==> src/rtl/fifo_push_packer_4w_pkg.sv <==
// Shared definitions for 4-write FIFO producers: lane count, staging count type,
// downstream space decode and push thermometer helpers.
package fifo_push_packer_4w_pkg;

  localparam int LANES = 4;

  typedef logic [2:0] cnt_t;

  // When several space flags assert, the most pessimistic one wins.
  function automatic cnt_t space_decode(input logic full,
                                        input logic left1,
                                        input logic left2,
                                        input logic left3);
    cnt_t s;
    if (full)       s = 3'd0;
    else if (left1) s = 3'd1;
    else if (left2) s = 3'd2;
    else if (left3) s = 3'd3;
    else            s = 3'd4;
    return s;
  endfunction

  function automatic logic [LANES-1:0] therm4(input cnt_t n);
    logic [LANES-1:0] t;
    case (n)
      3'd0:    t = 4'b0000;
      3'd1:    t = 4'b0001;
      3'd2:    t = 4'b0011;
      3'd3:    t = 4'b0111;
      default: t = 4'b1111;
    endcase
    return t;
  endfunction

endpackage

==> src/rtl/fifo_push_packer_4w_if.sv <==
// Upstream beat and downstream 4-write FIFO signals of fifo_push_packer_4w.
// master = environment (upstream source + FIFO), slave = the packer.
interface fifo_push_packer_4w_if #(parameter int DWIDTH = 32);

  // Handshake: a beat transfers on a rising clk edge where in_valid && in_ready;
  // in_lane_vld/in_data* are only meaningful while in_valid is high, and the FIFO
  // captures inData_i on every edge where push_i is high.
  logic              in_valid;
  logic [3:0]        in_lane_vld;
  logic [DWIDTH-1:0] in_data0;
  logic [DWIDTH-1:0] in_data1;
  logic [DWIDTH-1:0] in_data2;
  logic [DWIDTH-1:0] in_data3;
  logic              in_ready;

  logic              push0;
  logic              push1;
  logic              push2;
  logic              push3;
  logic [DWIDTH-1:0] inData0;
  logic [DWIDTH-1:0] inData1;
  logic [DWIDTH-1:0] inData2;
  logic [DWIDTH-1:0] inData3;

  logic              fifo_full;
  logic              fifo_1left_to_full;
  logic              fifo_2left_to_full;
  logic              fifo_3left_to_full;

  modport master (
    output in_valid, in_lane_vld, in_data0, in_data1, in_data2, in_data3,
    output fifo_full, fifo_1left_to_full, fifo_2left_to_full, fifo_3left_to_full,
    input  in_ready, push0, push1, push2, push3,
    input  inData0, inData1, inData2, inData3
  );

  modport slave (
    input  in_valid, in_lane_vld, in_data0, in_data1, in_data2, in_data3,
    input  fifo_full, fifo_1left_to_full, fifo_2left_to_full, fifo_3left_to_full,
    output in_ready, push0, push1, push2, push3,
    output inData0, inData1, inData2, inData3
  );

endinterface

==> src/rtl/edff.sv <==
// Enabled D flip-flop with asynchronous active-low reset to zero.
module edff #(
  parameter int W = 1
) (
  input  logic         clk,
  input  logic         rst_n,
  input  logic         en,
  input  logic [W-1:0] d,
  output logic [W-1:0] q
);

  always_ff @(posedge clk or negedge rst_n) begin
    if (!rst_n)  q <= '0;
    else if (en) q <= d;
  end

endmodule

==> src/rtl/lane_compact4.sv <==
// Packs the valid lanes of a 4-lane beat into slots 0..k-1 in ascending lane
// order and reports k; unused slots read zero.
module lane_compact4
  import fifo_push_packer_4w_pkg::*;
#(
  parameter int DWIDTH = 32
) (
  input  logic [LANES-1:0]             mask,
  input  logic [LANES-1:0][DWIDTH-1:0] lane_data,
  output logic [LANES-1:0][DWIDTH-1:0] slot_data,
  output cnt_t                         count
);

  always_comb begin
    slot_data = '0;
    count     = '0;
    for (int l = 0; l < LANES; l++) begin
      if (mask[l]) begin
        slot_data[count[1:0]] = lane_data[l];
        count                 = count + 3'd1;
      end
    end
  end

endmodule

==> src/rtl/fifo_push_packer_4w.sv <==
// Compacts sparse 4-lane beats into a staging buffer and drains it into a 4-write
// FIFO as thermometer pushes. Define FIFO_PUSH_PACKER_PERF_EN for the stall counter.
module fifo_push_packer_4w
  import fifo_push_packer_4w_pkg::*;
#(
  parameter int DWIDTH = 32
) (
  input  logic                  clk,
  input  logic                  rst_n,
  fifo_push_packer_4w_if.slave  bus,
  output logic [15:0]           stall_cnt
);

  logic [LANES-1:0][DWIDTH-1:0] lane_data;
  logic [LANES-1:0][DWIDTH-1:0] comp_data;
  logic [DWIDTH-1:0]            slot_q [LANES];
  logic [DWIDTH-1:0]            slot_d [LANES];
  logic [LANES-1:0]             slot_en;
  logic [LANES-1:0]             push;
  cnt_t                         comp_cnt;
  cnt_t                         cnt_q;
  cnt_t                         cnt_d;
  cnt_t                         space;
  cnt_t                         n;
  cnt_t                         rem;
  cnt_t                         src;
  logic                         accept;

  assign lane_data = {bus.in_data3, bus.in_data2, bus.in_data1, bus.in_data0};

  lane_compact4 #(.DWIDTH(DWIDTH)) u_compact (
    .mask      (bus.in_lane_vld),
    .lane_data (lane_data),
    .slot_data (comp_data),
    .count     (comp_cnt)
  );

  assign space = space_decode(bus.fifo_full, bus.fifo_1left_to_full,
                              bus.fifo_2left_to_full, bus.fifo_3left_to_full);
  assign n     = (cnt_q < space) ? cnt_q : space;
  assign rem   = cnt_q - n;

  // A new beat loads on the same edge the last staged entries leave.
  assign bus.in_ready = (rem == 3'd0);
  assign accept       = bus.in_valid && bus.in_ready;
  assign push         = therm4(n);

  always_comb begin
    slot_d  = slot_q;
    slot_en = '0;
    src     = '0;
    cnt_d   = accept ? comp_cnt : rem;
    for (int j = 0; j < LANES; j++) begin
      src = 3'(j) + n;
      if (accept) begin
        if (3'(j) < comp_cnt) begin
          slot_d[j]  = comp_data[j];
          slot_en[j] = 1'b1;
        end
      end else if (n != 3'd0 && src < 3'd4) begin
        slot_d[j]  = slot_q[src[1:0]];
        slot_en[j] = 1'b1;
      end
    end
  end

  edff #(.W(3)) u_cnt (
    .clk   (clk),
    .rst_n (rst_n),
    .en    (1'b1),
    .d     (cnt_d),
    .q     (cnt_q)
  );

  for (genvar g = 0; g < LANES; g++) begin : g_slot
    edff #(.W(DWIDTH)) u_slot (
      .clk   (clk),
      .rst_n (rst_n),
      .en    (slot_en[g]),
      .d     (slot_d[g]),
      .q     (slot_q[g])
    );
  end

  assign bus.push0   = push[0];
  assign bus.push1   = push[1];
  assign bus.push2   = push[2];
  assign bus.push3   = push[3];
  assign bus.inData0 = slot_q[0];
  assign bus.inData1 = slot_q[1];
  assign bus.inData2 = slot_q[2];
  assign bus.inData3 = slot_q[3];

`ifdef FIFO_PUSH_PACKER_PERF_EN
  logic [15:0] stall_q;

  // A cycle stalls whenever entries remain staged after this cycle's pushes.
  always_ff @(posedge clk or negedge rst_n) begin
    if (!rst_n)                                 stall_q <= '0;
    else if (rem != 3'd0 && stall_q != 16'hFFFF) stall_q <= stall_q + 16'd1;
  end

  assign stall_cnt = stall_q;
`else
  assign stall_cnt = 16'd0;
`endif

`ifdef ASSERT_ON
  a_push_therm: assert property (@(posedge clk) disable iff (!rst_n)
    push inside {4'b0000, 4'b0001, 4'b0011, 4'b0111, 4'b1111});
  a_cnt_max: assert property (@(posedge clk) disable iff (!rst_n)
    cnt_q <= 3'd4);
`endif

endmodule

==> src/flat_wrapper.sv <==
// flat-port wrapper written by rule: the top's interface ports become plain ports
module fifo_push_packer_4w_flat import fifo_push_packer_4w_pkg::*;
#(
  parameter int DWIDTH = 32
)
  (clk, rst_n, stall_cnt, bus_in_valid, bus_in_lane_vld, bus_in_data0, bus_in_data1, bus_in_data2, bus_in_data3, bus_fifo_full, bus_fifo_1left_to_full, bus_fifo_2left_to_full, bus_fifo_3left_to_full, bus_in_ready, bus_push0, bus_push1, bus_push2, bus_push3, bus_inData0, bus_inData1, bus_inData2, bus_inData3);
  fifo_push_packer_4w_if #(.DWIDTH(DWIDTH)) bus_i ();
  input  logic clk;
  input  logic rst_n;
  output logic [15:0] stall_cnt;
  input wire logic [$bits(bus_i.in_valid)-1:0] bus_in_valid;
  input wire logic [$bits(bus_i.in_lane_vld)-1:0] bus_in_lane_vld;
  input wire logic [$bits(bus_i.in_data0)-1:0] bus_in_data0;
  input wire logic [$bits(bus_i.in_data1)-1:0] bus_in_data1;
  input wire logic [$bits(bus_i.in_data2)-1:0] bus_in_data2;
  input wire logic [$bits(bus_i.in_data3)-1:0] bus_in_data3;
  input wire logic [$bits(bus_i.fifo_full)-1:0] bus_fifo_full;
  input wire logic [$bits(bus_i.fifo_1left_to_full)-1:0] bus_fifo_1left_to_full;
  input wire logic [$bits(bus_i.fifo_2left_to_full)-1:0] bus_fifo_2left_to_full;
  input wire logic [$bits(bus_i.fifo_3left_to_full)-1:0] bus_fifo_3left_to_full;
  output wire logic [$bits(bus_i.in_ready)-1:0] bus_in_ready;
  output wire logic [$bits(bus_i.push0)-1:0] bus_push0;
  output wire logic [$bits(bus_i.push1)-1:0] bus_push1;
  output wire logic [$bits(bus_i.push2)-1:0] bus_push2;
  output wire logic [$bits(bus_i.push3)-1:0] bus_push3;
  output wire logic [$bits(bus_i.inData0)-1:0] bus_inData0;
  output wire logic [$bits(bus_i.inData1)-1:0] bus_inData1;
  output wire logic [$bits(bus_i.inData2)-1:0] bus_inData2;
  output wire logic [$bits(bus_i.inData3)-1:0] bus_inData3;
  assign bus_i.in_valid = bus_in_valid;
  assign bus_i.in_lane_vld = bus_in_lane_vld;
  assign bus_i.in_data0 = bus_in_data0;
  assign bus_i.in_data1 = bus_in_data1;
  assign bus_i.in_data2 = bus_in_data2;
  assign bus_i.in_data3 = bus_in_data3;
  assign bus_i.fifo_full = bus_fifo_full;
  assign bus_i.fifo_1left_to_full = bus_fifo_1left_to_full;
  assign bus_i.fifo_2left_to_full = bus_fifo_2left_to_full;
  assign bus_i.fifo_3left_to_full = bus_fifo_3left_to_full;
  assign bus_in_ready = bus_i.in_ready;
  assign bus_push0 = bus_i.push0;
  assign bus_push1 = bus_i.push1;
  assign bus_push2 = bus_i.push2;
  assign bus_push3 = bus_i.push3;
  assign bus_inData0 = bus_i.inData0;
  assign bus_inData1 = bus_i.inData1;
  assign bus_inData2 = bus_i.inData2;
  assign bus_inData3 = bus_i.inData3;
  fifo_push_packer_4w #(.DWIDTH(DWIDTH)) u_core (.clk(clk), .rst_n(rst_n), .bus(bus_i), .stall_cnt(stall_cnt));
endmodule
==> config.mk <==
export PLATFORM = ihp-sg13g2
export DESIGN_NAME = fifo_push_packer_4w_flat
export DESIGN_NICKNAME = d
export VERILOG_FILES = /design/src/rtl/fifo_push_packer_4w_pkg.sv /design/src/rtl/fifo_push_packer_4w_if.sv /design/src/rtl/edff.sv /design/src/rtl/lane_compact4.sv /design/src/rtl/fifo_push_packer_4w.sv /design/src/flat_wrapper.sv
export SDC_FILE = /design/constraint.sdc
export NUM_CORES = 1
export LEC_CHECK = 0
export BUFFER_PORTS_ARGS = -buffer_cell sg13g2_buf_4
export CAP_MARGIN = 20
export CORE_UTILIZATION = 56
export CTS_CLUSTER_DIAMETER = 50
export DETAILED_ROUTE_END_ITERATION = 8
export GPL_TIMING_DRIVEN = 1
export PLACE_DENSITY = 0.83
export SLEW_MARGIN = 40
export SYNTH_ARGS = -nofsm -noshare
export SYNTH_HDL_FRONTEND = slang
export SYNTH_SLANG_ARGS = --single-unit
==> constraint.sdc <==
create_clock -name clk -period 2.8 [get_ports clk]
set_input_delay 0.7 -clock clk [delete_from_list [all_inputs] [get_ports clk]]
set_output_delay 0.7 -clock clk [all_outputs]
set_load 0.03 [all_outputs]
==> flow_metrics.env, run 1 <==
export IMPL_synth_comb_area_leader="compound AO/OA/AOI/OAI gates"
export IMPL_final_util=0.7528
export IMPL_routabilityCongestion=0.5756
export IMPL_area_delta_synth_final_pct=31.98
export IMPL_crit_path_cell_trace="buf_4 > a21o_1 > a221oi_1 > mux2_1 > buf_2 > a21o_1 > buf_4"
export IMPL_hold_viol=0
export IMPL_wl_metal3_um=25400
export IMPL_drc_errors=0
export IMPL_wirelength_um=56340
export IMPL_numCtsBuffers=49
export IMPL_synthTopCellsByArea="dfrbpq_1 (35%), mux2_1 (8.0%), o21ai_1 (6.8%)"
export IMPL_synthesis_area_um2=18240
export IMPL_ant_nets=0
export IMPL_clk_latency_ns=0.37
export IMPL_max_slew_margin=0.7460
export IMPL_track_usage=0.1568
export IMPL_syn_area_per_cell_um2=13.53
export IMPL_tns_ns=0
export IMPL_path_max_fanout=8
export IMPL_drt_first_pass_iters=5
export IMPL_worst_pin_slew_ns=0.6369
export IMPL_cts_setup_buffers=0
export IMPL_finalMaxSlewViolations=0
export IMPL_crit_family="compound AO/OA/AOI/OAI gates"
export IMPL_start_kind="input port"
export IMPL_max_stage_delay_ns=0.33
export IMPL_hold_path_class="reg -> reg"
export IMPL_num_io_pins=288
export IMPL_synth_seq_cells=131
export IMPL_worstSetupPathType="in -> out"
export IMPL_cts_tree="done"
export IMPL_cts_hold_buf=0
export IMPL_slowest_stage="mux2_1"
export IMPL_clock_root_buffer="buf_8"
export IMPL_clk_pin_slew_ns=0.03
export IMPL_cp_num_cells=7
export IMPL_synth_xor_area_share=0.003184
export IMPL_wl_metal2_um=26250
export IMPL_synth_top_area_cell="dfrbpq_1"
export IMPL_portBuffers=271
export IMPL_maxCapViolations=0
export IMPL_p_leak_nw=697.7
export IMPL_grt_pass1_wl_um=83560
export IMPL_detailroute_via_count=12020
export IMPL_routedWlPerCell_um=32.38
export IMPL_synth_distinct_cells=31
export IMPL_cts_sinks=131
export IMPL_yosysSeqAreaShare=0.3519
export IMPL_post_synth_and_or_nand_nor_area_fraction=0.1958
export IMPL_run_status="finished, violations left"
export IMPL_synthMuxAreaShare=0.07959
export IMPL_power_density_nw_per_um2=474.6
export IMPL_viasPerCell=6.908
export IMPL_die_x_um=215.5
export IMPL_grt_pass1_vias=11362
export IMPL_fin_skew_ns=0.006583
export IMPL_holdWs_ns=0.3183
export IMPL_dpl_hpwl_um=45010
export IMPL_drtIter0Drc=1110
export IMPL_grt_ovfl_total=0
export IMPL_synth_compound_area_frac=0.2795
export IMPL_rsz0062_at_grt="no"
export IMPL_post_cts_resized=0
export IMPL_post_layout_nonfiller_instances=1740
export IMPL_antenna_found_initial=0
export IMPL_arrival_ns=1.84
export IMPL_fmax_ghz=0.3938
export IMPL_reg2reg_depth=9
export IMPL_fp_dieH_um=215.5
export IMPL_dp_cells=1688
export IMPL_drive_above_1_share=0.1948
export IMPL_post_dp_cell_area_um2=22550
export IMPL_synth_warnings=1
export IMPL_die_area_um2=46430
export IMPL_core_area_um2=31980
export IMPL_synth_cells=1348
export IMPL_hold_path_cell_count=2
export IMPL_htreeDepth=5
export IMPL_vdd_drop_max_uv=12630
export IMPL_wl_metal4_um=4576
export IMPL_n_tap_cell=0
export IMPL_synth_top_area_frac=0.3519
export IMPL_drv_fanout=1
export IMPL_start_util=0.5704
export IMPL_finalCriticalPeriod_ns=2.539
export IMPL_design_area_um2=24070
export IMPL_rows=47
export IMPL_cts_max_path_buffers=3
export IMPL_end_kind="output port"
export IMPL_violations="fanout limit"
export IMPL_required_ns=2.10
export IMPL_antenna_cells=0
export IMPL_setup_viol=0
export IMPL_synth_flop_cell="dfrbpq_1"
export IMPL_fin_nets=1878
export IMPL_grt_max_degree=17
export IMPL_post_route_period_util=0.9068
export IMPL_critical_path_buf_inv_count=3
==> flip-flops by register name, summed over array words and instances (netlist names) <==
| signal | count |
|---|---|
| u_core.u_cnt.q | 3 |
| u_core.g_slot.u_slot.q | 128 |
==> worst register-to-register path: cells and delay by family (launching register included) <==
family	cells	stage delay, ns
mux	1	0.33
flops	1	0.25
compound gates	2	0.39
buf+inv	2	0.38
simple gates	4	0.77
==> cells by family after synthesis <==
| group | Yosys count |
|---|---|
| AO/OA/AOI/OAI | 471 |
| XOR/XNOR | 4 |
| buffers and inverters | 216 |
| flip-flops | 131 |
| multiplexers | 80 |
| other | 1 |
| AND/OR/NAND/NOR | 445 |
==> metrics by stage <==
| stage | setup slack, ns | power [mW] |
|---|---|---|
| 2_1_floorplan | 0.3046 | 6.897 |
| 3_3_place_gp | 0.3416 | 8.814 |
| 3_5_place_dp | 0.2092 | 8.911 |
| 4_1_cts | 0.2927 | 11.36 |
| 5_1_grt | 0.2052 | 11.86 |
| 6_report | 0.2609 | 11.43 |
==> path summary, 6_finish.rpt <==
path,start,endpoint,slack (ns)
setup / recovery,bus_fifo_2left_to_full,bus_push2,0.26
min in group asynchronous,rst_n,u_core.g_slot[2].u_slot.q[3],0.56
hold / removal,u_core.g_slot[1].u_slot.q[3],u_core.g_slot[1].u_slot.q[3],0.32
max in group asynchronous,rst_n,u_core.g_slot[3].u_slot.q[12],1.49
hold reg to reg,u_core.g_slot[1].u_slot.q[3],u_core.g_slot[1].u_slot.q[3],0.32
setup reg to reg,u_core.u_cnt.q[0],u_core.g_slot[1].u_slot.q[16],0.55
==> where the power goes <==
group          internal [mW]  switching (mW)  total [mW]
registers               3.83           0.731        4.56
clock network           1.69           0.721        2.42
logic                   1.95            2.50        4.45
==> layer usage <==
layer	global-route usage	share of wire	vias to the layer above
Metal2	0.3781	0.47	5654
Metal3	0.2540	0.45	712
Metal5	0	0.0020	-
Metal4	0.007807	0.081	14
Metal1	-	-	5640
==> cells in the mapped netlist, types with 3 or more instances <==
cell,instances
buf_1,110
a221oi_1,82
buf_8,7
o21ai_1,136
nand2b_1,37
and2_1,70
nand2_1,150
nand3_1,32
buf_2,29
dfrbpq_1,131
a21o_1,52
inv_1,67
nor2_1,123
mux2_1,80
xnor2_1,3
buf_4,3
or2_1,21
a22oi_1,100
a21oi_1,99
==> placed cells by master, fill, tap and decap left out, types with 35 or more instances in the layout <==
master,Yosys,layout
a221oi_1,82,82
inv_1,67,70
nand2_1,150,150
buf_4,3,274
nand2b_1,37,37
a22oi_1,100,100
a21o_1,52,52
buf_8,7,35
o21ai_1,136,136
a21oi_1,99,99
and2_1,70,70
nor2_1,123,123
mux2_1,80,80
dfrbpq_1,131,131
buf_1,110,191
==> area by class of cell <==
cell class                      count  area, µm²
Timing Repair Buffer              474       5474
Clock buffer                       49       1504
Inverter                           67      364.7
Sequential cell                   131       6418
Tie cell                           16      116.1
Fill cell                        1443       7905
Clock inverter                      3      16.33
Multi-Input combinational cell   1000      10180
No activity file was read; power rests on OpenSTA's default activity.
==> inputs of run 2 (changes only) <==
- CORE_UTILIZATION: 56 -> 50
- PLACE_DENSITY: 0.83 -> 0.79
- clock period: 2.8 -> 2.3 ns (I/O delays scaled with it)
==> flow_metrics.env, run 2 (synthesized netlist as in run 1, its figures left out) <==
export IMPL_dpl_hpwl_um=46910
export IMPL_total_power_mw=13.96
export IMPL_fillers=1792
export IMPL_cts_hold_buf=0
export IMPL_worstSetupPathType="reg -> out"
export IMPL_timing_rr_end="u_core.g_slot[2].u_slot.q[1]"
export IMPL_violations="fanout limit"
export IMPL_regToRegStartpoint="u_core.u_cnt.q[0]"
export IMPL_cts_sinks=131
export IMPL_reg_largest_list="u_core.g_slot.u_slot.q (128), u_core.u_cnt.q (3)"
export IMPL_finalMaxSlewViolations=0
export IMPL_layout_common_cells="buf_4 (279), buf_1 (185), nand2_1 (150)"
export IMPL_grt_pass1_vias=11525
export IMPL_seq_power_share=0.398
export IMPL_drc_errors=0
export IMPL_tns_ns=0
export IMPL_drv_fanout=1
export IMPL_start_kind="flip-flop"
export IMPL_hold_path_cell_count=2
export IMPL_post_route_period_util=0.9431
export IMPL_ant_nets=0
export IMPL_max_slew_margin=0.8466
export IMPL_grt_pass1_wl_um=85870
export IMPL_maxCapViolations=0
export IMPL_intPower_mw=9.123
export IMPL_portBuffers=271
export IMPL_hold_start="u_core.g_slot[1].u_slot.q[30]"
export IMPL_fin_skew_ns=0.008027
export IMPL_clock_root_buffer="buf_8"
export IMPL_core_area_um2=36020
export IMPL_p_sw_frac=0.3464
export IMPL_cts_max_path_buffers=3
export IMPL_setup_viol=0
export IMPL_power_density_nw_per_um2=575.8
export IMPL_end_kind="output port"
export IMPL_drtIter0Drc=1062
export IMPL_finalCriticalPeriod_ns=2.169
export IMPL_start_util=0.5064
export IMPL_min_delay_worst_endpoint="u_core.g_slot[1].u_slot.q[30]"
export IMPL_fin_nets=1896
export IMPL_antenna_found_initial=0
export IMPL_grt_max_degree=17
export IMPL_rows=50
export IMPL_top_register="u_core.g_slot.u_slot.q"
export IMPL_antenna_cells=0
export IMPL_run_status="finished, violations left"
export IMPL_track_usage=0.1461
export IMPL_die_x_um=226
export IMPL_htreeDepth=5
export IMPL_hold_path_class="reg -> reg"
export IMPL_vdd_drop_max_uv=12720
export IMPL_routabilityCongestion=0.5914
export IMPL_die_area_um2=51080
export IMPL_detailroute_via_count=11981
export IMPL_rsz0062_at_grt="no"
export IMPL_regToRegSetupSlack_ns=0.31
export IMPL_critPathLaunch="u_core.u_cnt.q[0]"
export IMPL_hold_viol=0
export IMPL_n_tap_cell=0
export IMPL_grt_ovfl_total=0
export IMPL_viasPerCell=6.815
export IMPL_drive_above_1_share=0.2065
export IMPL_numCtsBuffers=49
export IMPL_clockPowerShare=0.211
export IMPL_final_common_cell="buf_4"
export IMPL_post_cts_resized=0
export IMPL_reg2reg_depth=9
export IMPL_drt_first_pass_iters=5
export IMPL_area_delta_synth_final_pct=32.93
export IMPL_p_leak_nw=928.2
export IMPL_arrival_ns=1.59
export IMPL_required_ns=1.73
export IMPL_switchingPower_mw=4.836
export IMPL_fmax_ghz=0.4610
export IMPL_wirelength_um=57620
export IMPL_clk_latency_ns=0.37
export IMPL_combPwrFrac=0.391
export IMPL_clk_pin_slew_ns=0.03
export IMPL_largest_reg_flops=128
export IMPL_cts_setup_buffers=0
export IMPL_worst_pin_slew_ns=0.3848
export IMPL_path_max_fanout=8
export IMPL_num_io_pins=288
export IMPL_fp_dieH_um=226
export IMPL_routedWlPerCell_um=32.78
export IMPL_cts_tree="done"
-- run 2: how the worst max path moves through the flow --
stage                                   end  slack, ns  cells after the start
2_1_floorplan                     bus_push0       0.05                      9
3_3_place_gp   u_core.g_slot[2].u_slot.q[3]       0.14                     10
3_5_place_dp   u_core.g_slot[2].u_slot.q[1]       0.06                     10
4_1_cts                           bus_push2       0.14                      5
5_1_grt                           bus_push2       0.07                      5
6_report                          bus_push2       0.13                      5
-- run 2: cell type report --
cell class | count | area, µm² | share of cell area
Sequential cell | 131 | 6418 | 0.2647
Tie cell | 16 | 116.1 | 0.004789
Clock inverter | 3 | 16.33 | 0.0006735
Clock buffer | 49 | 1504 | 0.06204
Multi-Input combinational cell | 1000 | 10180 | 0.4199
Timing Repair Buffer | 492 | 5646 | 0.2329
Inverter | 67 | 364.7 | 0.01504
-- run 2: worst max-delay path, stage by stage (launching register included) --
cell      delay, ns
dfrbpq_1       0.25
or2_1          0.17
a221oi_1       0.25
mux2_1         0.30
a21o_1         0.16
buf_4          0.10
-- run 2: power by group through the flow --
stage | Combinational, mW | Sequential, mW | Clock, mW
floorplan | 2.24 | 6.15 | 0
global route | 5.81 | 5.64 | 3.05
detailed placement | 5.38 | 5.54 | 0
finish | 5.47 | 5.55 | 2.94
global placement | 5.24 | 5.50 | 0
CTS | 5.43 | 5.53 | 2.93
-- run 2: layer usage --
| metal | vias to the layer above | track usage | routed length (µm) |
|---|---|---|---|
| Metal1 | 5667 | - | - |
| Metal2 | 5593 | 0.3622 | 27690 |
| Metal3 | 708 | 0.2308 | 25320 |
| Metal4 | 13 | 0.005489 | 4524 |
| Metal5 | - | 0 | 87 |
-- run 2: per-stage QoR --
step | util | worst slack, ns | area, µm² | std cells | hold WS (ns)
global route | 0.6732 | 0.06739 | 24250 | 1758 | 0.3385
finish | 0.6732 | 0.1308 | 24250 | 1758 | 0.3189
global placement | 0.6310 | 0.1374 | 22730 | 1706 | 0.2985
detailed placement | 0.6310 | 0.06403 | 22730 | 1706 | 0.3057
floorplan | - | 0.05456 | 18350 | 1363 | 0.2927
CTS | 0.6732 | 0.1411 | 24250 | 1758 | 0.3122
==> inputs of run 3 (changes only) <==
- PLACE_DENSITY: 0.79 -> unset
- PLACE_DENSITY_LB_ADDON: unset -> 0.08
==> flow_metrics.env, run 3 (synthesized netlist as in run 1, its figures left out) <==
export IMPL_run_status="finished, violations left"
export IMPL_violations="fanout limit"
export IMPL_reg_largest_list="u_core.g_slot.u_slot.q (128), u_core.u_cnt.q (3)"
export IMPL_clk_latency_ns=0.38
export IMPL_top_register="u_core.g_slot.u_slot.q"
export IMPL_cpMostUsedCell="or2_1"
export IMPL_fin_skew_ns=0.01230
export IMPL_post_route_period_util=0.9539
export IMPL_antenna_found_initial=0
export IMPL_drt_first_pass_iters=5
export IMPL_setup_viol=0
export IMPL_grtUsagemetal4=0.005060
export IMPL_die_area_um2=51080
export IMPL_power_density_nw_per_um2=570.2
export IMPL_grtUsagemetal3=0.2320
export IMPL_finalCriticalPeriod_ns=2.194
export IMPL_cts_hold_buf=0
export IMPL_hold_viol=0
export IMPL_grtUsagemetal2=0.3470
export IMPL_cts_tree="done"
export IMPL_routedWlPerCell_um=31.87
export IMPL_arrival_ns=1.62
export IMPL_slowest_stage="mux2_1"
export IMPL_fin_nets=1899
export IMPL_final_common_cell="buf_4"
export IMPL_max_slew_margin=0.8077
export IMPL_drtIter0Drc=925
export IMPL_fillers=1835
export IMPL_track_usage=0.1430
export IMPL_drc_errors=0
export IMPL_area_delta_synth_final_pct=33.08
export IMPL_fmax_ghz=0.4558
export IMPL_grt_pass1_wl_um=84020
export IMPL_drv_fanout=1
export IMPL_grt_ovfl_total=0
export IMPL_routabilityCongestion=0.5597
export IMPL_drive_above_1_share=0.2073
export IMPL_num_io_pins=288
export IMPL_rows=50
export IMPL_grt_max_degree=17
export IMPL_ant_nets=0
export IMPL_core_area_um2=36020
export IMPL_required_ns=1.73
export IMPL_path_max_fanout=8
export IMPL_reg2reg_depth=11
export IMPL_cts_sinks=131
export IMPL_cts_max_path_buffers=3
export IMPL_hold_path_cell_count=2
export IMPL_portBuffers=271
export IMPL_clock_root_buffer="buf_8"
export IMPL_worstSetupPathType="reg -> out"
export IMPL_maxCapViolations=0
export IMPL_finalMaxSlewViolations=0
export IMPL_vdd_drop_max_uv=11310
export IMPL_crit_path_cell_trace="or2_1 > a221oi_1 > mux2_1 > buf_2 > or2_1 > buf_4"
export IMPL_detailroute_via_count=11574
export IMPL_n_tap_cell=0
export IMPL_numCtsBuffers=49
export IMPL_die_x_um=226
export IMPL_start_kind="flip-flop"
export IMPL_p_leak_nw=921.7
export IMPL_dpl_hpwl_um=45620
export IMPL_clk_pin_slew_ns=0.03
export IMPL_htreeDepth=5
export IMPL_worst_pin_slew_ns=0.4823
export IMPL_tns_ns=0
export IMPL_post_dp_cell_area_um2=22750
export IMPL_layout_common_cells="buf_4 (277), buf_1 (186), nand2_1 (150)"
export IMPL_viasPerCell=6.572
export IMPL_rsz0062_at_grt="no"
export IMPL_antenna_cells=0
export IMPL_grt_busiest_layer="Metal2"
export IMPL_design_area_um2=24270
export IMPL_fp_dieH_um=226
export IMPL_hold_path_class="reg -> reg"
export IMPL_wirelength_um=56130
export IMPL_end_kind="output port"
export IMPL_grt_pass1_vias=11488
export IMPL_max_stage_delay_ns=0.27
export IMPL_largest_reg_flops=128
export IMPL_start_util=0.5064
[run 3: changes by cell type in the layout (fill, tap and decap cells not counted), sizes merged]
| cell | previous run | this run |
|---|---|---|
| buf | 541 | 544 |
[run 3: layout make-up]
cell class	instances	area, µm²	share of cell area
clock buffer	49	1504	0.06196
clock inverter	3	16.33	0.0006727
inverter	67	364.7	0.01502
multi-input combinational	1000	10180	0.4194
sequential	131	6418	0.2644
tie	16	116.1	0.004784
timing repair buffer	495	5675	0.2338
[run 3: per-layer routing]
layer,wire length (µm),share of wire,vias up
Metal1,-,-,5662
Metal4,3326,0.059,4
Metal2,27050,0.48,5431
Metal5,13,0.00023,-
Metal3,25740,0.46,477
[run 3: final timing paths]
check                                                   from  slack (ns)                            end
worst max-delay path                       u_core.u_cnt.q[0]        0.11                      bus_push0
worst min-delay path            u_core.g_slot[1].u_slot.q[1]        0.32   u_core.g_slot[1].u_slot.q[1]
worst max register to register             u_core.u_cnt.q[1]        0.31  u_core.g_slot[1].u_slot.q[25]
worst min register to register  u_core.g_slot[1].u_slot.q[1]        0.32   u_core.g_slot[1].u_slot.q[1]
max in group asynchronous                              rst_n        1.20  u_core.g_slot[0].u_slot.q[10]
min in group asynchronous                              rst_n        0.55  u_core.g_slot[3].u_slot.q[25]
[run 3: through the flow]
| step | hold slack, ns | cells | setup slack, ns | total power [mW] | util |
|---|---|---|---|---|---|
| 4_1_cts | 0.3172 | 1761 | 0.05240 | 13.82 | 0.6740 |
| 6_report | 0.3176 | 1761 | 0.1061 | 13.84 | 0.6740 |
| 2_1_floorplan | 0.2927 | 1363 | 0.05456 | 8.396 | - |
| 3_3_place_gp | 0.3011 | 1709 | 0.08552 | 10.78 | 0.6317 |
| 5_1_grt | 0.3335 | 1761 | 0.01801 | 14.44 | 0.6740 |
| 3_5_place_dp | 0.3109 | 1709 | 0.03489 | 10.88 | 0.6317 |
[run 3: power by group]
part / switching (mW) / total [mW] / internal (mW)
clock network: 0.873 / 2.94 / 2.06
registers: 0.847 / 5.51 / 4.66
logic: 3.00 / 5.40 / 2.39
total: 4.72 / 13.8 / 9.12
[run 3: timing repair]
action / 4_1_cts / 5_1_grt
gates resized for setup: 0 / 1
setup buffers: 0 / 0
setup endpoints to repair: 0 / 2
endpoints found under the hold margin: 0 / 0
[run 3: critical path, delay by kind of cell (launching register included)]
kind	cells	cell delay (ns)
DFF	1	0.25
AOI/OAI and AO/OA	1	0.21
muxes	1	0.27
and+or+nand+nor	2	0.28
buffers and inverters	2	0.23
